This run uses the ASAP7 PDK with modified .lib files. The gates' delay, capacitance and power values were changed, so the results differ from those of the original ASAP7. The other PDK files (.lef, .gds, wire RC) are unchanged.

[src/rtl/checker_pkg.sv]
// Shared types and helpers for the checkers board input path.
// Cell encoding, legal-move slot layout, FSM states, cursor step.
// Build option: CURSOR_WRAP_EN makes the cursor wrap instead of saturate.
package checker_pkg;

   localparam int LOC_W   = 6;
   localparam int OCC     = 2;
   localparam int RED     = 1;
   localparam int KING    = 0;
   localparam int SLOT_W  = 7;
   localparam int SLOT_N  = 4;
   localparam int BOARD_W = 192;

   typedef enum logic [1:0] {
      BROWSE,
      PICKED,
      COMMIT
   } state_t;

   // True when the square holds a piece of the side to move.
   function automatic logic own_piece(
      input logic [BOARD_W-1:0] board,
      input logic [LOC_W-1:0]   loc,
      input logic               red_turn
   );
      int base;
      base = 3 * int'(loc);
      return board[base + OCC] &&
             (board[base + RED] == red_turn);
   endfunction

   // One step along an axis; inc = 1 steps up, 0 steps down.
   function automatic logic [2:0] step(
      input logic [2:0] c,
      input logic       inc
   );
`ifdef CURSOR_WRAP_EN
      return inc ? c + 3'd1 : c - 3'd1;
`else
      if (inc)
         return (c == 3'd7) ? c : c + 3'd1;
      else
         return (c == 3'd0) ? c : c - 3'd1;
`endif
   endfunction

endpackage

[src/rtl/btn_edge_repeat.sv]
// Rising-edge detector with optional hold-to-repeat for one button.
// Ports: clk, rst, level (debounced), evt (registered one-cycle event).
module btn_edge_repeat #(
   parameter int REPEAT_CYCLES = 12_500_000,
   parameter bit REPEAT_EN     = 1'b1
) (
   input  logic clk,
   input  logic rst,
   input  logic level,
   output logic evt
);

   localparam int CW = $clog2(REPEAT_CYCLES + 1);

   logic          prev;
   logic [CW-1:0] cnt;
   logic          rise;
   logic          rep;

   assign rise = level && !prev;
   // Counter measures held cycles since the last event; it fires once
   // REPEAT_CYCLES full cycles have elapsed, then starts over.
   assign rep  = REPEAT_EN && level && prev &&
                 (cnt == CW'(REPEAT_CYCLES));

   always_ff @(posedge clk) begin
      if (rst) begin
         prev <= 1'b0;
         cnt  <= '0;
         evt  <= 1'b0;
      end else begin
         prev <= level;
         evt  <= rise || rep;
         if (!REPEAT_EN || !level || rise || rep)
            cnt <= '0;
         else
            cnt <= cnt + 1'b1;
      end
   end

endmodule

[src/rtl/board_cursor_ctrl.sv]
// Cursor / selection / move-request controller for the checkers board.
// In: clk, rst, btn_*, serialized_board, turn_red, legal_move,
// frame_start, move_ready. Out: move_valid/from/to, cursor_loc,
// select_loc, select_valid (display outputs frame-synced).
// Build option: CURSOR_WRAP_EN (cursor wraps at board edges).
module board_cursor_ctrl
   import checker_pkg::*;
#(
   parameter int          REPEAT_CYCLES = 12_500_000,
   parameter logic [5:0]  INIT_CURSOR   = 6'd0
) (
   input  logic                      clk,
   input  logic                      rst,
   input  logic                      btn_up,
   input  logic                      btn_down,
   input  logic                      btn_left,
   input  logic                      btn_right,
   input  logic                      btn_sel,
   input  logic [BOARD_W-1:0]        serialized_board,
   input  logic                      turn_red,
   input  logic [SLOT_W*SLOT_N-1:0]  legal_move,
   input  logic                      frame_start,
   input  logic                      move_ready,
   output logic                      move_valid,
   output logic [LOC_W-1:0]          move_from,
   output logic [LOC_W-1:0]          move_to,
   output logic [LOC_W-1:0]          cursor_loc,
   output logic [LOC_W-1:0]          select_loc,
   output logic                      select_valid
);

   logic ev_up, ev_down, ev_left, ev_right, ev_sel;

   btn_edge_repeat #(.REPEAT_CYCLES(REPEAT_CYCLES)) u_up (
      .clk(clk), .rst(rst), .level(btn_up), .evt(ev_up));
   btn_edge_repeat #(.REPEAT_CYCLES(REPEAT_CYCLES)) u_down (
      .clk(clk), .rst(rst), .level(btn_down), .evt(ev_down));
   btn_edge_repeat #(.REPEAT_CYCLES(REPEAT_CYCLES)) u_left (
      .clk(clk), .rst(rst), .level(btn_left), .evt(ev_left));
   btn_edge_repeat #(.REPEAT_CYCLES(REPEAT_CYCLES)) u_right (
      .clk(clk), .rst(rst), .level(btn_right), .evt(ev_right));
   btn_edge_repeat #(
      .REPEAT_CYCLES(REPEAT_CYCLES),
      .REPEAT_EN(1'b0)
   ) u_sel (
      .clk(clk), .rst(rst), .level(btn_sel), .evt(ev_sel));

   state_t           state;
   logic [LOC_W-1:0] cur;
   logic [LOC_W-1:0] sel_loc;
   logic             sel_valid;
   logic [LOC_W-1:0] next_cur;
   logic             own_cur;
   logic             legal_hit;

   assign own_cur = own_piece(serialized_board, cur, turn_red);

   always_comb begin
      legal_hit = 1'b0;
      for (int s = 0; s < SLOT_N; s++) begin
         if (legal_move[s*SLOT_W + 6] &&
             legal_move[s*SLOT_W +: LOC_W] == cur)
            legal_hit = 1'b1;
      end
   end

   // Only one direction is applied per cycle: up > down > left > right.
   always_comb begin
      next_cur = cur;
      priority case (1'b1)
         ev_up:    next_cur[2:0] = step(cur[2:0], 1'b1);
         ev_down:  next_cur[2:0] = step(cur[2:0], 1'b0);
         ev_left:  next_cur[5:3] = step(cur[5:3], 1'b0);
         ev_right: next_cur[5:3] = step(cur[5:3], 1'b1);
         default:  next_cur = cur;
      endcase
   end

   always_ff @(posedge clk) begin
      if (rst) begin
         state        <= BROWSE;
         cur          <= INIT_CURSOR;
         sel_loc      <= '0;
         sel_valid    <= 1'b0;
         move_valid   <= 1'b0;
         move_from    <= '0;
         move_to      <= '0;
         cursor_loc   <= INIT_CURSOR;
         select_loc   <= '0;
         select_valid <= 1'b0;
      end else begin
         // Display copies pre-update values, so same-cycle changes
         // wait for the next frame.
         if (frame_start) begin
            cursor_loc   <= cur;
            select_loc   <= sel_loc;
            select_valid <= sel_valid;
         end

         // Select is judged on the cursor before this cycle's move.
         unique case (state)
            BROWSE: begin
               if (ev_sel && own_cur) begin
                  sel_loc   <= cur;
                  sel_valid <= 1'b1;
                  state     <= PICKED;
               end
            end
            PICKED: begin
               if (ev_sel) begin
                  if (cur == sel_loc) begin
                     sel_valid <= 1'b0;
                     state     <= BROWSE;
                  end else if (own_cur) begin
                     sel_loc <= cur;
                  end else if (legal_hit) begin
                     move_from  <= sel_loc;
                     move_to    <= cur;
                     move_valid <= 1'b1;
                     state      <= COMMIT;
                  end
               end
            end
            COMMIT: begin
               if (move_valid && move_ready) begin
                  move_valid <= 1'b0;
                  sel_valid  <= 1'b0;
                  state      <= BROWSE;
               end
            end
            default: state <= BROWSE;
         endcase

         if (state != COMMIT)
            cur <= next_cur;
      end
   end

endmodule

[config.mk]
export PLATFORM = asap7
export DESIGN_NAME = board_cursor_ctrl
export DESIGN_NICKNAME = d
export VERILOG_FILES = /design/src/rtl/checker_pkg.sv /design/src/rtl/btn_edge_repeat.sv /design/src/rtl/board_cursor_ctrl.sv
export SDC_FILE = /design/constraint.sdc
export NUM_CORES = 1
export LEC_CHECK = 0
export ABC_AREA = 1
export BUFFER_PORTS_ARGS = -buffer_cell BUFx3_ASAP7_75t_R
export CORE_ASPECT_RATIO = 0.7
export CORE_MARGIN = 1
export CORE_UTILIZATION = 60
export CORNER = TC
export DETAILED_ROUTE_END_ITERATION = 10
export GPL_TIMING_DRIVEN = 0
export HOLD_SLACK_MARGIN = 12.0
export PLACE_DENSITY = 0.91
export RECOVER_POWER = 50
export SLEW_MARGIN = 30
export SYNTH_ARGS = -nofsm -noshare
export SYNTH_HDL_FRONTEND = slang
export SYNTH_SLANG_ARGS = --single-unit
export TC_NLDM_LIB_FILES = /design/modified/asap7sc7p5t_AO_RVT_TT_nldm_211120.lib /design/modified/asap7sc7p5t_INVBUF_RVT_TT_nldm_220122.lib /design/modified/asap7sc7p5t_OA_RVT_TT_nldm_211120.lib /design/modified/asap7sc7p5t_SIMPLE_RVT_TT_nldm_211120.lib /design/modified/asap7sc7p5t_SEQ_RVT_TT_nldm_220123.lib
[constraint.sdc]
# times in ps, capacitances in fF
create_clock -name clk -period 1495 [get_ports clk]
set_input_delay 149.5 -clock clk [delete_from_list [all_inputs] [get_ports clk]]
set_output_delay 149.5 -clock clk [all_outputs]
set_load 2 [all_outputs]
[asap7_excerpts/config.mk]
# Some lines of asap7/config.mk
# The design's config.mk overrides what is set with ?=.
export DONT_USE_CELLS          = *x1p*_ASAP7* *xp*_ASAP7*
export DONT_USE_CELLS          += SDF* ICG*
export IO_PLACER_H             ?= M4
export IO_PLACER_V             ?= M5
export PLACE_DENSITY ?= 0.60
export MIN_ROUTING_LAYER       ?= M2
export MIN_CLK_ROUTING_LAYER   ?= M4
export MAX_ROUTING_LAYER       ?= M7
[asap7_excerpts/tech.lef]
# Some lines of asap7/lef/asap7_tech_1x_201209.lef
LAYER M2
  TYPE ROUTING ;
  DIRECTION HORIZONTAL ;
  WIDTH 0.018 ;
  PITCH 0.045 0.036 ;
END M2
LAYER M3
  TYPE ROUTING ;
  DIRECTION VERTICAL ;
  PITCH 0.036 ;
  WIDTH 0.018 ;
END M3
LAYER M4
  TYPE ROUTING ;
  DIRECTION HORIZONTAL ;
  PITCH 0.048 ;
  WIDTH 0.024 ;
END M4
LAYER M5
  TYPE ROUTING ;
  DIRECTION VERTICAL ;
  PITCH 0.048 ;
  WIDTH 0.024 ;
END M5
LAYER M6
  TYPE ROUTING ;
  DIRECTION HORIZONTAL ;
  PITCH 0.064 ;
  WIDTH 0.032 ;
END M6
LAYER M7
  TYPE ROUTING ;
  DIRECTION VERTICAL ;
  PITCH 0.064 ;
  WIDTH 0.032 ;
  TYPE ROUTING ;
  DIRECTION VERTICAL ;
END M7
# Some lines of asap7/lef/asap7sc7p5t_28_R_1x_220121a.lef
SITE asap7sc7p5t
  CLASS CORE ;
  SIZE 0.054 BY 0.270 ;
END asap7sc7p5t
[asap7_excerpts/setRC.tcl]
# Some lines of asap7/setRC.tcl
# Resistance in kohm and capacitance in fF, per um of wire. Final timing uses extracted values instead.
set_layer_rc -layer M2 -resistance 4.62311E-02 -capacitance 1.84542E-01
set_layer_rc -layer M3 -resistance 3.63251E-02 -capacitance 1.53955E-01
set_layer_rc -layer M4 -resistance 2.03083E-02 -capacitance 1.89434E-01
set_layer_rc -layer M5 -resistance 1.93005E-02 -capacitance 1.71593E-01
set_layer_rc -layer M6 -resistance 1.18619E-02 -capacitance 1.76146E-01
set_layer_rc -layer M7 -resistance 1.25311E-02 -capacitance 1.47030E-01
set_wire_rc -signal -resistance 3.23151E-02 -capacitance 1.73323E-01
set_wire_rc -clock -resistance 5.13971E-02 -capacitance 1.44549E-01
[asap7_excerpts/modified/cells.lib]
/* modified .lib (not the original values) */
/* An excerpt, not the whole library; the values are the modified ones that the flow read. It holds,
   for a selection of cell families, the type with the most instances after synthesis (run 1). It
   also covers part of the worst setup path after layout (run 1). Delay tables are given for some
   arcs of that path, cut to the rows and columns near its slews and loads. Where several tables fit
   an arc's edges, the slowest sets its delay; tables that set no delay on this path are left out.
   Further tables are examples, with their first few index points only. Units and nominal
   conditions, the same in each file, are given once. Other cells, attributes and tables are
   omitted. */
/* /design/modified/asap7sc7p5t_AO_RVT_TT_nldm_211120.lib (modified) */
library (asap7sc7p5t_AO_RVT_TT_nldm_211120) {
  delay_model : table_lookup;
  capacitive_load_unit (1,ff);
  leakage_power_unit : "1pW";
  time_unit : "1ps";
  voltage_unit : "1V";
  nom_voltage : 0.7;
  lu_table_template (delay_template_7x7_x1) {
    variable_1 : input_net_transition;
    variable_2 : total_output_net_capacitance;
  }
  cell (AOI21x1_ASAP7_75t_R) {
    area : 0.11664;
    leakage_power () {
      value : 311.05;
    }
    pin (Y) {
      direction : output;
      function : "(!A1 * !B) + (!A2 * !B)";
      max_capacitance : 23.04;
      timing () {
        related_pin : "A2";
        timing_sense : negative_unate;
        timing_type : combinational;
        cell_rise (delay_template_7x7_x1) {
          index_1 ("10, 20, 40, 80");
          index_2 ("2.88, 5.76");
          values ( \
            "31.3509, 48.7954", \
            "35.5948, 53.0317", \
            "43.4285, 61.3404", \
            "55.2964, 76.3829" \
          );
        }
      }
    }
    pin (A1) {
      direction : input;
      capacitance : 1.20152;
      rise_capacitance : 1.18674;
      fall_capacitance : 1.20152;
    }
    pin (A2) {
      direction : input;
      capacitance : 1.04035;
      rise_capacitance : 1.04035;
      fall_capacitance : 1.03946;
    }
    pin (B) {
      direction : input;
      capacitance : 1.22512;
      rise_capacitance : 1.22512;
      fall_capacitance : 1.22299;
    }
  }
}
/* /design/modified/asap7sc7p5t_INVBUF_RVT_TT_nldm_220122.lib (modified) */
library (asap7sc7p5t_INVBUF_RVT_TT_nldm_211120) {
  lu_table_template (delay_template_7x7_x1) {
    variable_1 : input_net_transition;
    variable_2 : total_output_net_capacitance;
  }
  cell (BUFx2_ASAP7_75t_R) {
    area : 0.0729;
    leakage_power () {
      value : 184.175;
    }
    pin (Y) {
      direction : output;
      function : "A";
      max_capacitance : 92.16;
    }
    pin (A) {
      direction : input;
      capacitance : 0.603735;
      rise_capacitance : 0.603735;
      fall_capacitance : 0.60368;
    }
  }
  cell (BUFx4f_ASAP7_75t_R) {
    area : 0.11664;
    pin (Y) {
      direction : output;
      function : "A";
      max_capacitance : 184.32;
      timing () {
        related_pin : "A";
        timing_sense : positive_unate;
        timing_type : combinational;
        cell_rise (delay_template_7x7_x1) {
          index_1 ("20, 40, 80");
          index_2 ("5.76, 11.52, 23.04");
          values ( \
            "35.6147, 44.2727, 60.914", \
            "43.1182, 51.8864, 68.7247", \
            "53.3219, 62.0938, 78.8939" \
          );
        }
      }
    }
    pin (A) {
      direction : input;
      capacitance : 1.13473;
      rise_capacitance : 1.13473;
      fall_capacitance : 1.13424;
    }
  }
  cell (INVx1_ASAP7_75t_R) {
    area : 0.04374;
    leakage_power () {
      value : 93.109;
    }
    pin (Y) {
      direction : output;
      function : "!A";
      max_capacitance : 46.08;
      timing () {
        related_pin : "A";
        timing_sense : negative_unate;
        timing_type : combinational;
        cell_rise (delay_template_7x7_x1) {
          index_1 ("5, 10, 20");
          index_2 ("0.72, 1.44, 2.88");
          values ( \
            "11.5349, 16.4349, 26.0111", \
            "14.5279, 19.3986, 28.9125", \
            "19.3606, 25.4986, 35.3449" \
          );
        }
      }
    }
    pin (A) {
      direction : input;
      capacitance : 0.836903;
      rise_capacitance : 0.836903;
      fall_capacitance : 0.836523;
    }
  }
}
/* /design/modified/asap7sc7p5t_OA_RVT_TT_nldm_211120.lib (modified) */
library (asap7sc7p5t_OA_RVT_TT_nldm_211120) {
  lu_table_template (delay_template_7x7_x1) {
    variable_1 : input_net_transition;
    variable_2 : total_output_net_capacitance;
  }
  power_lut_template (power_template_7x7_x1) {
    variable_1 : input_transition_time;
    variable_2 : total_output_net_capacitance;
  }
  cell (OAI21x1_ASAP7_75t_R) {
    area : 0.11664;
    leakage_power () {
      value : 246.55;
    }
    pin (Y) {
      direction : output;
      function : "(!A1 * !A2) + (!B)";
      max_capacitance : 46.08;
      timing () {
        related_pin : "A1";
        timing_sense : negative_unate;
        timing_type : combinational;
        cell_rise (delay_template_7x7_x1) {
          index_1 ("10, 20");
          index_2 ("2.88, 5.76, 11.52, 23.04");
          values ( \
            "24.0938, 37.2528, 63.6145, 116.148", \
            "28.0065, 41.1483, 67.394, 119.984" \
          );
        }
      }
      internal_power () {
        related_pin : "B";
        when : "(!A1 * A2)";
        rise_power (power_template_7x7_x1) {
          index_1 ("5, 10");
          index_2 ("0.72, 1.44, 2.88");
          values ( \
            "0.258412, 0.261188, 0.265647", \
            "0.250885, 0.255912, 0.257739" \
          );
        }
      }
    }
    pin (A1) {
      direction : input;
      capacitance : 1.52399;
      rise_capacitance : 1.52399;
      fall_capacitance : 1.50296;
    }
    pin (A2) {
      direction : input;
      capacitance : 1.30492;
      rise_capacitance : 1.30492;
      fall_capacitance : 1.30482;
    }
    pin (B) {
      direction : input;
      capacitance : 1.71345;
      rise_capacitance : 1.71051;
      fall_capacitance : 1.71345;
    }
  }
}
/* /design/modified/asap7sc7p5t_SIMPLE_RVT_TT_nldm_211120.lib (modified) */
library (asap7sc7p5t_SIMPLE_RVT_TT_nldm_211120) {
  lu_table_template (delay_template_7x7_x1) {
    variable_1 : input_net_transition;
    variable_2 : total_output_net_capacitance;
  }
  power_lut_template (power_template_7x7_x1) {
    variable_1 : input_transition_time;
    variable_2 : total_output_net_capacitance;
  }
  cell (AND3x1_ASAP7_75t_R) {
    area : 0.08748;
    leakage_power () {
      value : 189.429;
    }
    pin (Y) {
      direction : output;
      function : "(A * B * C)";
      max_capacitance : 46.08;
    }
    pin (A) {
      direction : input;
      capacitance : 0.790272;
      rise_capacitance : 0.789397;
      fall_capacitance : 0.790272;
    }
    pin (B) {
      direction : input;
      capacitance : 0.74104;
      rise_capacitance : 0.74104;
      fall_capacitance : 0.725075;
    }
    pin (C) {
      direction : input;
      capacitance : 0.740069;
      rise_capacitance : 0.740069;
      fall_capacitance : 0.722631;
    }
  }
  cell (AND4x1_ASAP7_75t_R) {
    area : 0.10206;
    pin (Y) {
      direction : output;
      function : "(A * B * C * D)";
      max_capacitance : 46.08;
      timing () {
        related_pin : "A";
        timing_sense : positive_unate;
        timing_type : combinational;
        cell_rise (delay_template_7x7_x1) {
          index_1 ("40, 80");
          index_2 ("0.72, 1.44, 2.88");
          values ( \
            "56.5528, 63.2664, 74.4395", \
            "68.0638, 74.8122, 86.2363" \
          );
        }
      }
    }
    pin (A) {
      direction : input;
      capacitance : 0.796791;
      rise_capacitance : 0.79524;
      fall_capacitance : 0.796791;
    }
    pin (B) {
      direction : input;
      capacitance : 0.740378;
      rise_capacitance : 0.740378;
      fall_capacitance : 0.725166;
    }
    pin (C) {
      direction : input;
      capacitance : 0.736067;
      rise_capacitance : 0.736067;
      fall_capacitance : 0.718361;
    }
    pin (D) {
      direction : input;
      capacitance : 0.760824;
      rise_capacitance : 0.760824;
      fall_capacitance : 0.743435;
    }
  }
  cell (NAND2x1_ASAP7_75t_R) {
    area : 0.08748;
    leakage_power () {
      value : 154.188;
    }
    pin (Y) {
      direction : output;
      function : "(!A) + (!B)";
      max_capacitance : 46.08;
      timing () {
        related_pin : "A";
        timing_sense : negative_unate;
        timing_type : combinational;
        cell_rise (delay_template_7x7_x1) {
          index_1 ("40, 80, 160, 320");
          index_2 ("0.72, 1.44, 2.88, 5.76");
          values ( \
            "29.4375, 34.942, 44.3604, 60.3358", \
            "40.2839, 48.0895, 60.6539, 80.5187", \
            "55.7978, 66.4509, 83.5851, 111.074", \
            "79.2618, 93.3135, 116.727, 153.925" \
          );
        }
      }
      internal_power () {
        related_pin : "B";
        rise_power (power_template_7x7_x1) {
          index_1 ("5, 10");
          index_2 ("0.72, 1.44");
          values ( \
            "0.16675, 0.173383", \
            "0.16019, 0.165387" \
          );
        }
      }
    }
    pin (A) {
      direction : input;
      capacitance : 1.38626;
      rise_capacitance : 1.38626;
      fall_capacitance : 1.33556;
    }
    pin (B) {
      direction : input;
      capacitance : 1.38646;
      rise_capacitance : 1.38438;
      fall_capacitance : 1.38646;
    }
  }
  cell (NOR2x1_ASAP7_75t_R) {
    area : 0.08748;
    leakage_power () {
      value : 179.718;
    }
    pin (Y) {
      direction : output;
      function : "(!A * !B)";
      max_capacitance : 46.08;
      timing () {
        related_pin : "B";
        timing_sense : negative_unate;
        timing_type : combinational;
        cell_fall (delay_template_7x7_x1) {
          index_1 ("40, 80");
          index_2 ("1.44, 2.88, 5.76");
          values ( \
            "29.7531, 39.8305, 55.3186", \
            "39.46, 53.3587, 74.028" \
          );
        }
      }
    }
    pin (A) {
      direction : input;
      capacitance : 1.3218;
      rise_capacitance : 1.27214;
      fall_capacitance : 1.3218;
    }
    pin (B) {
      direction : input;
      capacitance : 1.34268;
      rise_capacitance : 1.34268;
      fall_capacitance : 1.33942;
    }
  }
  cell (OR3x1_ASAP7_75t_R) {
    area : 0.08748;
    leakage_power () {
      value : 170.901;
    }
    pin (Y) {
      direction : output;
      function : "(A) + (B) + (C)";
      max_capacitance : 46.08;
      timing () {
        related_pin : "A";
        timing_sense : positive_unate;
        timing_type : combinational;
        cell_rise (delay_template_7x7_x1) {
          index_1 ("5, 10, 20");
          index_2 ("0.72, 1.44, 2.88");
          values ( \
            "17.1631, 21.1108, 28.6131", \
            "19.3247, 23.265, 30.7791", \
            "23.0335, 26.9833, 34.5057" \
          );
        }
      }
    }
    pin (A) {
      direction : input;
      capacitance : 0.733471;
      rise_capacitance : 0.733471;
      fall_capacitance : 0.730871;
    }
    pin (B) {
      direction : input;
      capacitance : 0.685797;
      rise_capacitance : 0.671761;
      fall_capacitance : 0.685797;
    }
    pin (C) {
      direction : input;
      capacitance : 0.686152;
      rise_capacitance : 0.670807;
      fall_capacitance : 0.686152;
    }
  }
  cell (XNOR2x2_ASAP7_75t_R) {
    area : 0.16038;
    pin (Y) {
      direction : output;
      function : "(A * B) + (!A * !B)";
      max_capacitance : 92.16;
      timing () {
        related_pin : "A";
        timing_sense : negative_unate;
        timing_type : combinational;
        when : "!B";
        cell_rise (delay_template_7x7_x1) {
          index_1 ("40, 80");
          index_2 ("2.88, 5.76, 11.52, 23.04");
          values ( \
            "44.2429, 50.8621, 63.5765, 88.7191", \
            "50.5199, 57.1402, 69.9267, 95.0892" \
          );
        }
      }
    }
    pin (A) {
      direction : input;
      capacitance : 1.01156;
      rise_capacitance : 1.00713;
      fall_capacitance : 1.01156;
    }
    pin (B) {
      direction : input;
      capacitance : 0.977962;
      rise_capacitance : 0.977962;
      fall_capacitance : 0.869201;
    }
  }
  cell (XOR2x2_ASAP7_75t_R) {
    area : 0.16038;
    leakage_power () {
      value : 311.084;
    }
    pin (Y) {
      direction : output;
      function : "(A * !B) + (!A * B)";
      max_capacitance : 92.16;
    }
    pin (A) {
      direction : input;
      capacitance : 0.95767;
      rise_capacitance : 0.872713;
      fall_capacitance : 0.95767;
    }
    pin (B) {
      direction : input;
      capacitance : 1.01091;
      rise_capacitance : 1.01091;
      fall_capacitance : 1.00291;
    }
  }
}
/* /design/modified/asap7sc7p5t_SEQ_RVT_TT_nldm_220123.lib (modified) */
library (asap7sc7p5t_SEQ_RVT_TT_nldm_220123) {
  lu_table_template (delay_template_7x7) {
    variable_1 : input_net_transition;
    variable_2 : total_output_net_capacitance;
  }
  power_lut_template (passive_power_template_7x1) {
    variable_1 : input_transition_time;
  }
  cell (DFFHQNx1_ASAP7_75t_R) {
    area : 0.2916;
    leakage_power () {
      value : 473.258;
    }
    pin (QN) {
      direction : output;
      function : "IQN";
      max_capacitance : 46.08;
      timing () {
        related_pin : "CLK";
        timing_sense : non_unate;
        timing_type : rising_edge;
        cell_fall (delay_template_7x7) {
          index_1 ("10, 20, 40");
          index_2 ("0.72, 1.44");
          values ( \
            "53.7342, 59.6978", \
            "57.4636, 63.4289", \
            "63.8905, 69.8465" \
          );
        }
      }
    }
    pin (CLK) {
      direction : input;
      capacitance : 0.678872;
      rise_capacitance : 0.678488;
      fall_capacitance : 0.678872;
      internal_power () {
        when : "(!D * !QN)";
        fall_power (passive_power_template_7x1) {
          index_1 ("5, 10");
          values ( \
            "0.522192, 0.519069" \
          );
        }
      }
    }
    pin (D) {
      direction : input;
      capacitance : 0.799115;
      rise_capacitance : 0.799115;
      fall_capacitance : 0.79466;
    }
    ff (IQN,IQNN) {
      clocked_on : "CLK";
      next_state : "!D";
    }
  }
}
Results with the modified .lib:
# ---- Yosys cells after proc, flatten, opt, wreduce, memory -nomap -nowiden
# Cells that the tools add are included.
# Widths: inputs -> output; s select.
dict set report op_classes {
  bitwise 4
  order_cmp 2
  reduce_logical 60
  mux 40
  eq_ne 29
  add_sub_neg 10
  multipliers 1
}
# operator count
set op_table {}
lappend op_table {{$add 24x1->24 const B} 4}
lappend op_table {{$eq 24x24->1 const B} 4}
lappend op_table {{$eq 6x6->1} 5}
lappend op_table {{$mux 3} 8}
lappend op_table {{$mux 6} 4}
lappend op_table {{$logic_and 1x1->1} 20}
lappend op_table {{$ne 2x2->1 const B} 10}
lappend op_table {{$reduce_and 5->1} 4}
lappend op_table {{$lt 9x9->1 const B} 2}
lappend op_table {{$bmux 1 s8} 2}
lappend op_table {{$mux 1} 16}
lappend op_table {{$logic_or 1x1->1} 12}
lappend op_table {{$mux 2} 6}
lappend op_table {{$pmux 6 s2} 1}
lappend op_table {{$reduce_and 6->1} 2}
lappend op_table {{$add 8x1->9 const B} 1}
lappend op_table {{$add 8x2->9 const B} 1}
lappend op_table {{$logic_not 1->1} 9}
lappend op_table {{$mul 2x6->8 const A} 1}
lappend op_table {{$reduce_bool 2->1} 4}
lappend op_table {{$reduce_or 2->1} 4}
lappend op_table {{$add 3x1->3 const B} 2}
lappend op_table {{$eq 3x3->1 const B} 2}
lappend op_table {{$logic_not 3->1} 2}
lappend op_table {{other kinds (13)} 20}
dict set report word_totals {
  word_cells 171
  output_inout_bits 26
  in_bits 230
  ff_bits 147
}

# ---- Longest topological paths before layout
# Gate-level depths: netlist (run 1).
dict set report logic_depth {
  depth_word 11
  ltp_mapped 19
  ltp_nobuf 16
}

# ---- Cells and area by module
# Synthesis (run 1) repeated with hierarchy kept, for this count alone.
dict set report hier_totals {
  hier_cells 1733
  hier_area_um2 207.371
}
# mod area_per_inst_um2 cells_per_inst seq_area_each_um2 n_inst
set modules_own_cells {}
lappend modules_own_cells {board_cursor_ctrl 115.867 1112 11.956 1}
lappend modules_own_cells {{btn_edge_repeat (u_down ...)} 22.468 150 7.582 3}
lappend modules_own_cells {{btn_edge_repeat (u_up)} 23.168 164 7.582 1}
lappend modules_own_cells {{btn_edge_repeat (u_sel)} 0.933 7 0.583 1}

# ---- Least setup slack after synthesis (run 1)
# No wires, ideal clock.
dict set report synth_timing {
  path_kind {reg2reg}
  start {register cur[1]}
  end {register move_to[1]}
  setup_time_ps 23.3
  synth_period_minus_slack_ps 709.3
  stages_incl_launch_ff 17
  t_required_ps 1471.7
  arrival_ps 686.1
  n_path_buf 4
  path_slack_ps 785.7
  cell_sequence {DFFHQNx1 > BUFx6f > BUFx6f > NAND2x1 > NOR2x1 > XNOR2x2 > BUFx4f > OAI21x1 > AOI21x1 > NOR2x1 > OAI21x1 > NAND2x1 > OA21x2 > OAI21x1 > BUFx2 > AND4x1 > OA21x2}
}
dict set report synth_via {
  elab_chain_cells 9
  elab_cells_between_ends 27
  classes_between {add/sub (2); mul (1); eq/ne (6); mux (10); bitwise (2); reduce/logical (6)}
}
# item line_no
set synth_rtl {}
lappend synth_rtl {{from (decl)} board_cursor_ctrl.sv:49} ;# logic [LOC_W-1:0] cur;
lappend synth_rtl {{from (signal assigned)} board_cursor_ctrl.sv:135} ;# cur <= next_cur;
lappend synth_rtl {{$mul 2x6->8} checker_pkg.sv:27} ;# base = 3 * int'(loc);
lappend synth_rtl {{$add 8x1->9} checker_pkg.sv:29} ;# (board[base + RED] == red_turn);
lappend synth_rtl {{$bmux 1 s8} checker_pkg.sv:29}
lappend synth_rtl {{$mux 1 (implied by the code) (2 in series)} checker_pkg.sv:29}
lappend synth_rtl {{$eq 1x1->1} checker_pkg.sv:29}
lappend synth_rtl {{$logic_and 1x1->1} checker_pkg.sv:28} ;# return board[base + OCC] &&
lappend synth_rtl {{$not 1->1 (no line)} --}
lappend synth_rtl {{$reduce_and 5->1 (no line)} --}
lappend synth_rtl {{to (signal assigned)} board_cursor_ctrl.sv:118} ;# move_to <= cur;
lappend synth_rtl {{to (decl)} board_cursor_ctrl.sv:26} ;# output logic [LOC_W-1:0] move_to,
# Parallel ways exist; a longest one is shown, timed or not. The select of a mux whose other input is x is not followed.
# A chain may end at the register's enable or synchronous reset.

# ---- Worst setup path after layout (run 1)
dict set report layout_timing {
  start {register cur[1]}
  end {register move_to[2]}
}
dict set report layout_via {
  elab_chain_cells 9
  elab_cells_between_ends 27
  classes_between {add/sub (2); mul (1); eq/ne (6); mux (10); bitwise (2); reduce/logical (6)}
}
# item line_no
set layout_rtl {}
lappend layout_rtl {{$mul 2x6->8} checker_pkg.sv:27}
lappend layout_rtl {{$add 8x1->9} checker_pkg.sv:29}
lappend layout_rtl {{$bmux 1 s8} checker_pkg.sv:29}
lappend layout_rtl {{$mux 1 (implied by the code) (2 in series)} checker_pkg.sv:29}
lappend layout_rtl {{$eq 1x1->1} checker_pkg.sv:29}
lappend layout_rtl {{$logic_and 1x1->1} checker_pkg.sv:28}
lappend layout_rtl {{$not 1->1 (no line)} --}
lappend layout_rtl {{$reduce_and 5->1 (no line) *} --}
# Mark *: on every way between the ends. The rest lies on a longest branch, timed or not. The select of a mux whose other input is x is not followed.

# ---- Cells and area after synthesis (run 1), for the excerpt's cell types
# lib_cell count total_area_um2
set synth_cell_usage {}
lappend synth_cell_usage {INVx1 213 9.317}
lappend synth_cell_usage {NAND2x1 178 15.571}
lappend synth_cell_usage {OAI21x1 155 18.079}
lappend synth_cell_usage {DFFHQNx1 147 42.865}
lappend synth_cell_usage {AOI21x1 100 11.664}
lappend synth_cell_usage {OR3x1 100 8.748}
lappend synth_cell_usage {AND3x1 85 7.436}
lappend synth_cell_usage {BUFx2 66 4.811}
lappend synth_cell_usage {NOR2x1 60 5.249}
lappend synth_cell_usage {XOR2x2 29 4.651}
lappend synth_cell_usage {AND4x1 17 1.735}
lappend synth_cell_usage {XNOR2x2 11 1.764}
lappend synth_cell_usage {BUFx4f 3 0.350}
lappend synth_cell_usage {{types not in the excerpt (21)} 394 45.023}
lappend synth_cell_usage {{all cells} 1558 177.264}

# ---- Slew, load and delay along the final worst setup path (run 1)
# With extracted wires. A load is pins plus wire; the timer also models wire resistance, so a delay can differ from the table's value at that load.
dict set report layout_path_start {
  path_kind {reg2reg}
  launch_clock_arrival_ps 134.9
}
# lib_cell pins edges wire_delay_in_ps input_slew_ps fanout load_fF cell_delay_ps t_out_ps
set layout_path_arcs {}
lappend layout_path_arcs {DFFHQNx1 {CLK to QN} {rise to fall} 0.0 28.1 1 0.71 60.0 194.9}
lappend layout_path_arcs {BUFx2 {A to Y} {fall to fall} 0.1 20.8 7 9.55 54.7 249.7}
lappend layout_path_arcs {BUFx2 {A to Y} {fall to fall} 2.2 56.7 10 14.32 80.9 332.8}
lappend layout_path_arcs {NAND2x1 {A to Y} {fall to rise} 0.8 81.1 2 2.47 57.4 390.9}
lappend layout_path_arcs {NOR2x1 {B to Y} {rise to fall} 0.1 61.5 2 2.30 42.2 433.3}
lappend layout_path_arcs {XNOR2x2 {A to Y} {fall to rise} 0.1 46.2 5 9.42 58.8 492.1}
lappend layout_path_arcs {BUFx4f {A to Y} {rise to rise} 2.3 54.9 10 20.45 66.3 560.8}
lappend layout_path_arcs {OAI21x1 {B to Y} {rise to fall} 6.5 78.5 1 1.26 28.3 595.5}
lappend layout_path_arcs {AOI21x1 {A2 to Y} {fall to rise} 0.1 31.3 2 3.53 43.9 639.4}
lappend layout_path_arcs {NOR2x1 {A to Y} {rise to fall} 0.4 69.6 1 1.88 45.3 685.1}
lappend layout_path_arcs {OAI21x1 {A2 to Y} {fall to rise} 0.3 47.2 1 1.58 27.2 712.6}
lappend layout_path_arcs {NAND2x1 {B to Y} {rise to fall} 0.1 34.9 1 0.89 18.1 730.8}
lappend layout_path_arcs {OA21x2 {A1 to Y} {fall to fall} 0.0 20.4 1 1.54 33.0 763.9}
lappend layout_path_arcs {OAI21x1 {A1 to Y} {fall to rise} 0.1 13.7 7 9.42 53.6 817.5}
lappend layout_path_arcs {BUFx2 {A to Y} {rise to rise} 3.8 110.4 10 8.64 77.9 899.2}
lappend layout_path_arcs {AND4x1 {A to Y} {rise to rise} 0.5 64.1 1 1.16 67.6 967.3}
lappend layout_path_arcs {OA21x2 {A1 to Y} {rise to rise} 0.1 31.8 1 0.88 32.7 1000.1}
dict set report layout_capture {
  arrival_ps 1000.2
  t_required_ps 1613.6
  path_slack_ps 613.5
}

Results with the modified .lib:
==> key figures, run 1 <==
Logic synthesis
  – Commonest cells in the netlist: INVx1 (213), NAND2x1 (178), OAI21x1 (155)
  – Cell variety after synth: 34
  – Post-synthesis adder-cell area fraction: 0%
  – Post-synthesis xor/xnor area fraction: between 3 and 4%
  – Dominant synthesized flop cell: DFFHQNx1
  – Yosys top cell area share: ~24%
  – Most frequent cell after synthesis: INVx1
  – Post-Syn Area: 177 sq um
  – Synth async-reset ratio: 0%
  – Leading area contributor after synthesis: DFFHQNx1
  – YS warnings: 1
  – Synthesized area per cell: 0.114 sq um
  – Largest cells by area after synthesis: DFFHQNx1 (24%), OAI21x1 (10%), NAND2x1 (8.8%)
  – Seq/Total Area, Yosys: 24.2%
  – Post-synth net total: 1788
  – Main combinational cell family by area after synthesis: compound AO/OA/AOI/OAI gates
  – Seq cells post-synth: 147
  – Compound-cell area share of the yosys netlist: 36.1%
  – Gate count after technology mapping: 1558
  – Simple-gate portion of the synthesized area: 26.2%

Global route
  – First-pass GRT wire length: 7.43 mm
  – GRT Total Usage: 15.8%
  – Largest net degree at the start of global routing: 17
  – Gr ovfl total: 0
  – Number of global-route vias before repair: about 14000

Routing
  – M4 WL: 993 um
  – Drc violations: 0
  – Post-DRT Antenna Nets: 0
  – M2 WL: 1.67 mm
  – Drt first pass iters: 4
  – DR WL M3: 2.05 mm
  – Routed vias: 15800
  – Routed WL per cell: 2.54 um
  – WL final: 4.94 mm
  – Post-DR vias/cell: 8.11
  – Number of DRC markers in iteration 0: 380

Critical path
  – Flop2flop setup slack: approximately 610 ps
  – CP max stage delay: 81 ps
  – Top delay family on crit path: buffers and inverters
  – Crit path launch type: flip-flop
  – R2R depth: 16
  – Worst r2r src: cur[1]
  – Crit. End Element: flip-flop
  – Crit-path max FO: 10
  – Critical path data required time: 1614 ps
  – WP data arrival: around 1000 ps
  – Reg2reg end: move_to[2]
  – Slowest-stage cell, CP: BUFx2
  – WP buf/inv: 4
  – Critical Path, Cell by Cell: BUFx2 -> BUFx2 -> NAND2x1 -> NOR2x1 -> XNOR2x2 -> BUFx4f -> OAI21x1 -> AOI21x1 -> NOR2x1 -> OAI21x1 -> NAND2x1 -> OA21x2 -> OAI21x1 -> BUFx2 -> AND4x1 -> OA21x2
  – WS Path Type: reg2reg

Timing
  – Slew margin rel.: 54.1%
  – Period utilisation layout: 59.0%
  – Fmax: 1.13 GHz
  – Final Hold Vio Count: 0
  – Slew @ Worst Pin: 147 ps
  – Max-slew violations: 0
  – RSZ-0062 raised after global routing: no
  – Setup TNS Final: 0 ps
  – Final Setup Violations: 0
  – Skew final: between 9 and 10 ps
  – Tmin final: 882 ps

Clock tree
  – Clock transition at path regs: approximately 28 ps
  – Num CTS Buffers: 17
  – Hold buffers post-CTS: 0
  – Resized Gates After CTS: 0
  – Level count of the clock H-tree: 4
  – Root Driver: BUFx4
  – CTS Buffer Depth: 2
  – Worst skew pair latency: approximately 140 ps
  – CTS tree: built
  – Post-CTS setup buffers: 0
  – CTS sink count: 147

Floorplanning
  – Row cnt: 52
  – Die width: 22.5 um
  – Initial core utilization: 61.7%
  – Ports: 256
  – Die H: 16.4 um
  – Core Area: 287 sq um
  – Die Area: about 370 sq um

Finish
  – Final Instance Area: 208 sq um
  – Layout cell share with drive strength beyond 1: 32.9%
  – Layout area overhead: 17.3%
  – Ant diodes: 0
  – Sequential cell area: 42.9 sq um
  – Fillers: 1536
  – Multi-input logic area: 117 sq um
  – Fin nets: 2061

Hold path
  – Hold path start: btn_sel
  – Worst Hold Class: in2reg
  – WHS Path Cells: 2
  – Min-Delay Endpoint: u_sel.evt

Power and ir drop
  – Peak supply drop: around 1500 uV
  – Lkg Pwr: 0.332 uW
  – Pwr/cell area: 2700 nW/um^2

Job
  – MaxCap Viol Count: 0

Status
  – Status: completed

Placed design
  – GPL Wtd Cong: between 0.6 and 0.7
  – Post-DP Area: 203 sq um
  – Port bufs: about 250
  – DP HPWL: 3.98 mm
==> kinds of logic after synthesis <==
group	after synthesis
AOI/OAI and AO/OA	538
and+or+nand+nor	519
xor gates and xnor gates	40
DFF	147
buffers and inverters	314
==> cell type report <==
class | count | share of cell area, %
buffer | 96 | 3.78
clock inverter | 6 | 0.238
clock buffer | 24 | 2.64
multi-input combinational | 1097 | 56.1
timing repair buffer | 254 | 10.5
sequential | 147 | 20.6
tap | 104 | 1.46
inverter | 218 | 4.63
==> flip-flops by register name, indices dropped and copies added, names as in the netlist, 2 cells and up <==
name and count:
state 2, u_left.cnt 24, cur 6, cursor_loc 6
move_from 6, sel_loc 6, move_to 6, u_right.cnt 24
select_loc 6, u_down.cnt 24, u_up.cnt 24
==> power by group <==
| part | internal, uW | leakage [uW] | switching [uW] | total (uW) |
|---|---|---|---|---|
| clock | 78.5 | 0.0124 | 59.7 | 138 |
| sequential | 110 | 0.0666 | 1.62 | 111 |
| combinational | 99.2 | 0.253 | 213 | 313 |
==> worst max-delay path by stage <==
stage	from	slack, ps	end	cells after the start
finish	cur[1]	613	move_to[2]	16
detailed placement	cur[0]	682	move_to[4]	16
floorplan	cur[1]	786	move_to[1]	16
CTS	cur[0]	680	move_to[4]	16
global placement	cur[0]	694	move_to[5]	16
global route	cur[1]	596	move_to[1]	16
==> metal layers <==
layer	GRT usage [%]	up-vias	share of wire [%]
M4	8.95	245	20
M1	-	5896	-
M5	3.45	14	4.1
M7	0	-	0
M2	37.5	8078	34
M6	0.118	0	0.28
M3	27.7	1547	42
==> layout by cell type (no fill, tap or decap), types with 29 or more instances in the layout <==
cell      Yosys  routed
AND2x2       45      45
OR3x1       100     100
OA21x2       87      87
BUFx3        18     245
OAI22x1      46      46
AOI21x1     100     100
NAND2x1     178     178
BUFx2        66      96
DFFHQNx1    147     147
AO22x1       58      58
AO21x1       30      30
XOR2x2       29      29
INVx1       213     213
OAI21x1     155     155
AND3x1       85      85
NOR2x1       60      60
==> metrics by stage <==
stage	setup slack [ps]	power (uW)	hold slack, ps	instances	util (%)
final	613	562	47.3	1946	72.4
after global routing	596	573	41.3	1946	72.4
after CTS	680	557	45.7	1946	72.6
after detailed placement	682	423	71.9	1916	70.5
after global placement	694	419	71.2	1916	70.5
after floorplan	786	367	70.6	1558	-
No activity file was read; power rests on OpenSTA's default activity.
==> inputs of run 2 (changes only) <==
CORE_UTILIZATION = 52   (was 60)
PLACE_DENSITY = 0.84   (was 0.91)
clock period = 780 ps   (was 1495 ps; I/O delays follow)
Results with the modified .lib:
==> key figures, run 2 (synthesized netlist as in run 1, its figures left out) <==
Timing
  – Tmin final: 769 ps (-112 ps)
  – Final setup margin: 10.5 ps (-603 ps)
  – Slew @ Worst Pin: 138 ps (-8.26 ps)
  – Period utilisation layout: 98.7% (+40 points)
  – Max-slew violations: 0 (unchanged)
  – Fmax: 1.30 GHz (+15%)
  – Final Hold Vio Count: 0 (unchanged)
  – Setup TNS Final: 0 ps (unchanged)
  – Final Setup Violations: 0 (unchanged)
  – Skew final: 10.5 ps (+1.07 ps)
  – Slew margin rel.: 56.7% (+2.6 points)
  – RSZ-0062 raised after global routing: no

Status
  – Status: completed

Critical path
  – Reg2reg end: sel_loc[2]
  – Worst r2r src: cur[1]
  – WP data arrival: 870 ps (-130 ps)
  – R2R depth: 16 (unchanged)
  – Crit path from: cur[1]
  – Flop2flop setup slack: 11 ps (-603 ps)
  – Crit. End Element: flip-flop
  – Crit path launch type: flip-flop
  – WS Path Type: reg2reg
  – Critical path data required time: 881 ps (-733 ps)
  – Crit-path max FO: 10 (unchanged)
  – Crit path to: sel_loc[2]

Power and ir drop
  – Sw frac: 48.5% (-0.38 points)
  – Peak supply drop: 3110 uV (+110%)
  – Pint: 601 uW (+110%)
  – Lkg Pwr: 0.344 uW (+3.7%)
  – Clock share of power: 27.4% (+2.8 points)
  – Combinational Power Share: 54.3% (-1.3 points)
  – Psw: 565 uW (+110%)
  – Pwr/cell area: 5460 nW/um^2 (+100%)
  – Sequential group share of total power: 18.3% (-1.5 points)

Clock tree
  – Worst skew pair latency: 127 ps (-10 ps)
  – Root Driver: BUFx8
  – CTS Buffer Depth: 2 (unchanged)
  – Level count of the clock H-tree: 4 (unchanged)
  – CTS sink count: 147 (unchanged)
  – CTS tree: built
  – Num CTS Buffers: 17 (unchanged)
  – Clock transition at path regs: 23 ps (-5 ps)

Routing
  – DR WL M3: 2.11 mm (+2.6%)
  – Post-DRT Antenna Nets: 0 (unchanged)
  – WL final: 5.22 mm (+5.8%)
  – M4 WL: 933 um (-6.0%)
  – Drc violations: 0 (unchanged)
  – Drt first pass iters: 4 (unchanged)
  – Post-DR vias/cell: 8.19 (+0.95%)
  – Routed vias: 16200 (+2.5%)
  – Number of DRC markers in iteration 0: 335 (-12%)
  – Routed WL per cell: 2.64 um (+4.2%)
  – M2 WL: 1.86 mm (+11%)

Floorplanning
  – Die H: 17.4 um (+6.5%)
  – Ports: 256 (unchanged)
  – Die Area: 420 sq um (+14%)
  – Initial core utilization: 53.2% (-8.5 points)
  – Die width: 24.1 um (+6.8%)
  – Row cnt: 56 (+7.7%)
  – Core Area: 333 sq um (+16%)

Placed design
  – Port bufs: 254 (unchanged)
  – DP HPWL: 4.21 mm (+5.8%)
  – Pre-CTS WS: -19.3 ps (-701 ps)
  – GPL Wtd Cong: 0.689 (+3.3%)

Finish
  – Layout cell share with drive strength beyond 1: 33.8% (+0.86 points)
  – Commonest non-fill, non-tap cell in the layout: BUFx3
  – Fillers: 1746 (+14%)
  – Most frequent cells in the layout: BUFx3 (254), INVx1 (212), NAND2x1 (178)
  – Layout area overhead: 20.4%
  – Fin nets: 2080 (+0.92%)
  – Ant diodes: 0 (unchanged)

Hold path
  – WHS Path Cells: 3 (+1)
  – Worst Hold Class: in2reg

Global route
  – First-pass GRT wire length: 7.67 mm (+3.3%)
  – Gr ovfl total: 0 (unchanged)
  – GRT Total Usage: 14.5% (-1.3 points)
  – Largest net degree at the start of global routing: 17 (unchanged)
  – Number of global-route vias before repair: 14600 (+1.3%)

Job
  – MaxCap Viol Count: 0 (unchanged)
==> run 2: changes by cell type in the layout (fill, tap and decap cells not counted), moves of 5 or more <==
cell and change:
BUFx3 +9, BUFx4f +5, BUFx2 -8, BUFx16f +16, BUFx6f +8, BUFx10 -16
==> run 2: final cells by class <==
class | instances | area, sq um | area share, %
timing repair buffer | 273 | 23.5 | 11.0
multi-input combinational | 1097 | 117 | 54.7
tap | 112 | 3.27 | 1.53
inverter | 218 | 9.71 | 4.55
sequential | 147 | 42.9 | 20.1
clock buffer | 20 | 6.33 | 2.97
buffer | 96 | 9.20 | 4.31
clock inverter | 12 | 1.76 | 0.827
==> run 2: what timing repair did <==
| action | CTS | global route |
|---|---|---|
| cloned | 0 | 0 |
| pin swaps | 1 | 6 |
| hold endpoints to repair | 7 | 0 |
| endpoints found under the setup margin | 14 | 22 |
| hold buffers | 6 | 0 |
| setup buffers | 3 | 10 |
| resized for setup | 10 | 35 |
==> run 2: power groups by stage <==
stage	Combinational (uW)	Clock (uW)	Sequential, uW
2_1_floorplan	482	0	222
3_3_place_gp	589	0	222
3_5_place_dp	595	0	222
4_1_cts	601	320	213
5_1_grt	646	329	214
6_report	633	319	213
==> run 2: per-layer routing <==
metal	GRT usage [%]	part of all wire, %	vias up
M7	0	0	-
M6	0.468	0.36	4
M5	4.38	5.7	14
M4	7.64	18	296
M3	24.4	40	1577
M2	35.1	36	8341
M1	-	-	5936
==> run 2: per-stage QoR <==
step           utilization (%)  cells  cell area (sq um)  total power (uW)  hold WS (ps)
2_1_floorplan                -   1558                177               704          70.6
3_3_place_gp              60.9   1924                203               811          71.5
3_5_place_dp              60.9   1924                203               817          75.6
4_1_cts                   63.6   1965                212              1130          17.3
5_1_grt                   64.1   1975                213              1190          16.0
6_report                  64.1   1975                213              1170          18.5
==> run 2: worst min-delay path by stage <==
| stage | start | endpoint | slack (ps) |
|---|---|---|---|
| after floorplan | u_sel.prev | u_sel.evt | 71 |
| after global placement | u_sel.prev | u_sel.evt | 72 |
| after detailed placement | u_sel.prev | u_sel.evt | 76 |
| after CTS | btn_sel | u_sel.evt | 17 |
| after global routing | btn_sel | u_sel.evt | 16 |
| final | btn_sel | u_sel.evt | 18 |
==> run 2: critical path, cell delays in order (launching register included) <==
cell and delay [ps]:
DFFHQNx1 64, BUFx6f 41, BUFx6f 44, NOR2x1 54
BUFx2 80, AOI22x1 31, AOI21x1 36, OAI21x1 22
AOI21x1 32, NOR2x1 43, OR3x1 51, AOI21x1 28
OAI21x1 41, OR2x2 56, BUFx6f 41, OR3x1 44
AOI21x1 24
==> inputs of run 3 (changes only) <==
--- a/config.mk
+++ b/config.mk
@@ -15,5 +15,5 @@
 export GPL_TIMING_DRIVEN = 0
 export HOLD_SLACK_MARGIN = 12.0
-export PLACE_DENSITY = 0.84
+export PLACE_DENSITY = 0.79
 export RECOVER_POWER = 50
 export SLEW_MARGIN = 30
==> constraint.sdc (replaced) <==
# times in ps, capacitances in fF
create_clock -name clk -period 780 [get_ports clk]
set_input_delay 78 -clock clk [delete_from_list [all_inputs] [get_ports clk]]
set_output_delay 78 -clock clk [all_outputs]
set_load 1 [all_outputs]
Results with the modified .lib:
==> key figures, run 3 (synthesized netlist as in run 1, its figures left out) <==
Clock tree
  – CTS Buffer Depth: 2 (unchanged)
  – Num CTS Buffers: 17 (unchanged)
  – Clock transition at path regs: 23 ps (about the same)
  – CTS sink count: 147 (unchanged)
  – CTS tree: built
  – Level count of the clock H-tree: 4 (unchanged)
  – Root Driver: BUFx8
  – Worst skew pair latency: 126 ps (about the same)

Power and ir drop
  – Pint: 648 uW (+7.8%)
  – Pwr/cell area: 5640 nW/um^2 (+3.1%)
  – Peak supply drop: 3090 uV (-0.76%)
  – Sequential group share of total power: 17.7% (-0.6 points)
  – Combinational Power Share: 51.8% (-2.5 points)
  – Psw: 561 uW (-0.80%)
  – Clock share of power: 30.5% (+3.1 points)
  – Tot Pwr: 1210 uW (+3.6%)
  – Sw frac: 46.4% (-2.1 points)
  – Lkg Pwr: 0.347 uW (+0.80%)

Timing
  – Max-slew violations: 0 (unchanged)
  – Setup TNS Final: 0 ps (unchanged)
  – Period utilisation layout: 99.2% (+0.59 points)
  – Final Hold Vio Count: 0 (unchanged)
  – Tmin final: 774 ps (+4.58 ps)
  – Slew margin rel.: 58.3% (+1.6 points)
  – Slew @ Worst Pin: 133 ps (-4.99 ps)
  – Skew final: 10.3 ps (-0.188 ps)
  – Final Setup Violations: 0 (unchanged)
  – Final setup margin: 5.94 ps (-4.58 ps)
  – Fmax: 1.29 GHz (-0.59%)
  – RSZ-0062 raised after global routing: yes

Critical path
  – Critical path data required time: 883 ps (+2 ps)
  – WP data arrival: 877 ps (+7 ps)
  – Crit-path max FO: 10 (unchanged)
  – Critical Path, Cell by Cell: BUFx4f -> AO21x1 -> XOR2x2 -> XNOR2x2 -> BUFx2 -> AOI21x1 -> OAI21x1 -> AOI21x1 -> NOR3x1 -> OAI21x1 -> OAI21x1 -> OR2x2 -> BUFx6f -> OR3x1 -> AOI21x1
  – WS Path Type: reg2reg
  – Crit path launch type: flip-flop
  – CP max stage delay: 75 ps (-5 ps)
  – Crit. End Element: flip-flop
  – Slowest-stage cell, CP: BUFx2

Floorplanning
  – Die H: 17.4 um (unchanged)
  – Core Area: 333 sq um (unchanged)
  – Die width: 24.1 um (unchanged)
  – Ports: 256 (unchanged)
  – Row cnt: 56 (unchanged)
  – Initial core utilization: 53.2% (unchanged)
  – Die Area: 420 sq um (unchanged)

Routing
  – Routed vias: 15900 (-1.5%)
  – Drc violations: 0 (unchanged)
  – Post-DRT Antenna Nets: 0 (unchanged)
  – Number of DRC markers in iteration 0: 341 (+1.8%)
  – Drt first pass iters: 4 (unchanged)
  – Routed WL per cell: 2.60 um (-1.8%)
  – WL final: 5.12 mm (-1.9%)
  – Post-DR vias/cell: 8.07 (-1.4%)

Placed design
  – Port bufs: 254 (unchanged)
  – GPL Wtd Cong: 0.654 (-5.0%)
  – Post-DP Area: 203 sq um (unchanged)
  – DP HPWL: 4.07 mm (-3.3%)
  – Pre-CTS WS: -31.1 ps (-11.8 ps)

Global route
  – Largest net degree at the start of global routing: 17 (unchanged)
  – Number of global-route vias before repair: 14600 (-0.29%)
  – Gr ovfl total: 0 (unchanged)
  – GRT Total Usage: 14.3% (-0.20 points)
  – First-pass GRT wire length: 7.62 mm (-0.64%)

Finish
  – Layout area overhead: 21.0%
  – Commonest non-fill, non-tap cell in the layout: BUFx3
  – Layout Utilization: 64.4% (+0.32 points)
  – Final Instance Area: 214 sq um (+0.49%)
  – Most frequent cells in the layout: BUFx3 (258), INVx1 (212), NAND2x1 (178)
  – Layout cell share with drive strength beyond 1: 33.7% (-0.071 points)
  – Fin nets: 2078 (-0.096%)
  – Ant diodes: 0 (unchanged)

Job
  – MaxCap Viol Count: 0 (unchanged)

Status
  – Status: completed

Hold path
  – Worst Hold Class: in2reg
==> run 3: changes by cell type in the layout (fill, tap and decap cells not counted), sizes merged <==
cell / change
INV: -4
CKINVDC: -1
BUF: +3
==> run 3: critical path: cells and delay by family (launching register included) <==
family	cells	cell delay, ps
and+or+nand+nor	3	142
DFF	1	62
buffers and inverters	3	162
xor gates and xnor gates	2	110
AOI/OAI and AO/OA	7	263
==> run 3: what timing repair did <==
action	4_1_cts	5_1_grt
gates resized for setup	10	34
setup buffers	3	7
hold buffers	6	1
endpoints found under the hold margin	7	1
pin swaps	1	6
setup endpoints to repair	15	22
==> run 3: power by group through the flow <==
stage	registers (uW)	clock network, uW	logic, uW
3_5_place_dp	222	0	593
2_1_floorplan	222	0	482
3_3_place_gp	222	0	589
4_1_cts	214	370	599
5_1_grt	214	378	642
6_report	213	369	627
==> run 3: metrics by stage <==
step	cells	hold slack (ps)
floorplan	1558	70.6
global placement	1924	71.3
detailed placement	1924	71.7
CTS	1965	14.2
global route	1973	22.5
finish	1973	23.0
==> run 3: layer usage <==
metal	vias to the layer above	global-route usage [%]	wire length [um]
M6	0	0	0
M2	8333	34.8	1890
M3	1412	24.7	2110
M5	0	3.26	208
M7	-	0	0
M1	5932	-	-
M4	249	7.81	917
==> run 3: worst paths after layout <==
| kind | start | to | slack [ps] | cells past startpoint |
|---|---|---|---|---|
| max | cur[2] | sel_loc[3] | 6 | 15 |
| min | rst | u_right.cnt[0] | 23 | 3 |
| max reg2reg | cur[2] | sel_loc[3] | 6 | 15 |
| min reg2reg | u_sel.prev | u_sel.evt | 72 | 1 |
==> run 3: area by class of cell <==
type                    instances  area [sq um]
fillers                      1792           119
clock inverters                 7          1.22
well taps                     112          3.27
multi-input cells            1097           117
plain buffers                  96          9.16
inverters                     218          9.70
flip-flops and latches        147          42.9
repair buffers                271          23.3
clock buffers                  25          8.16
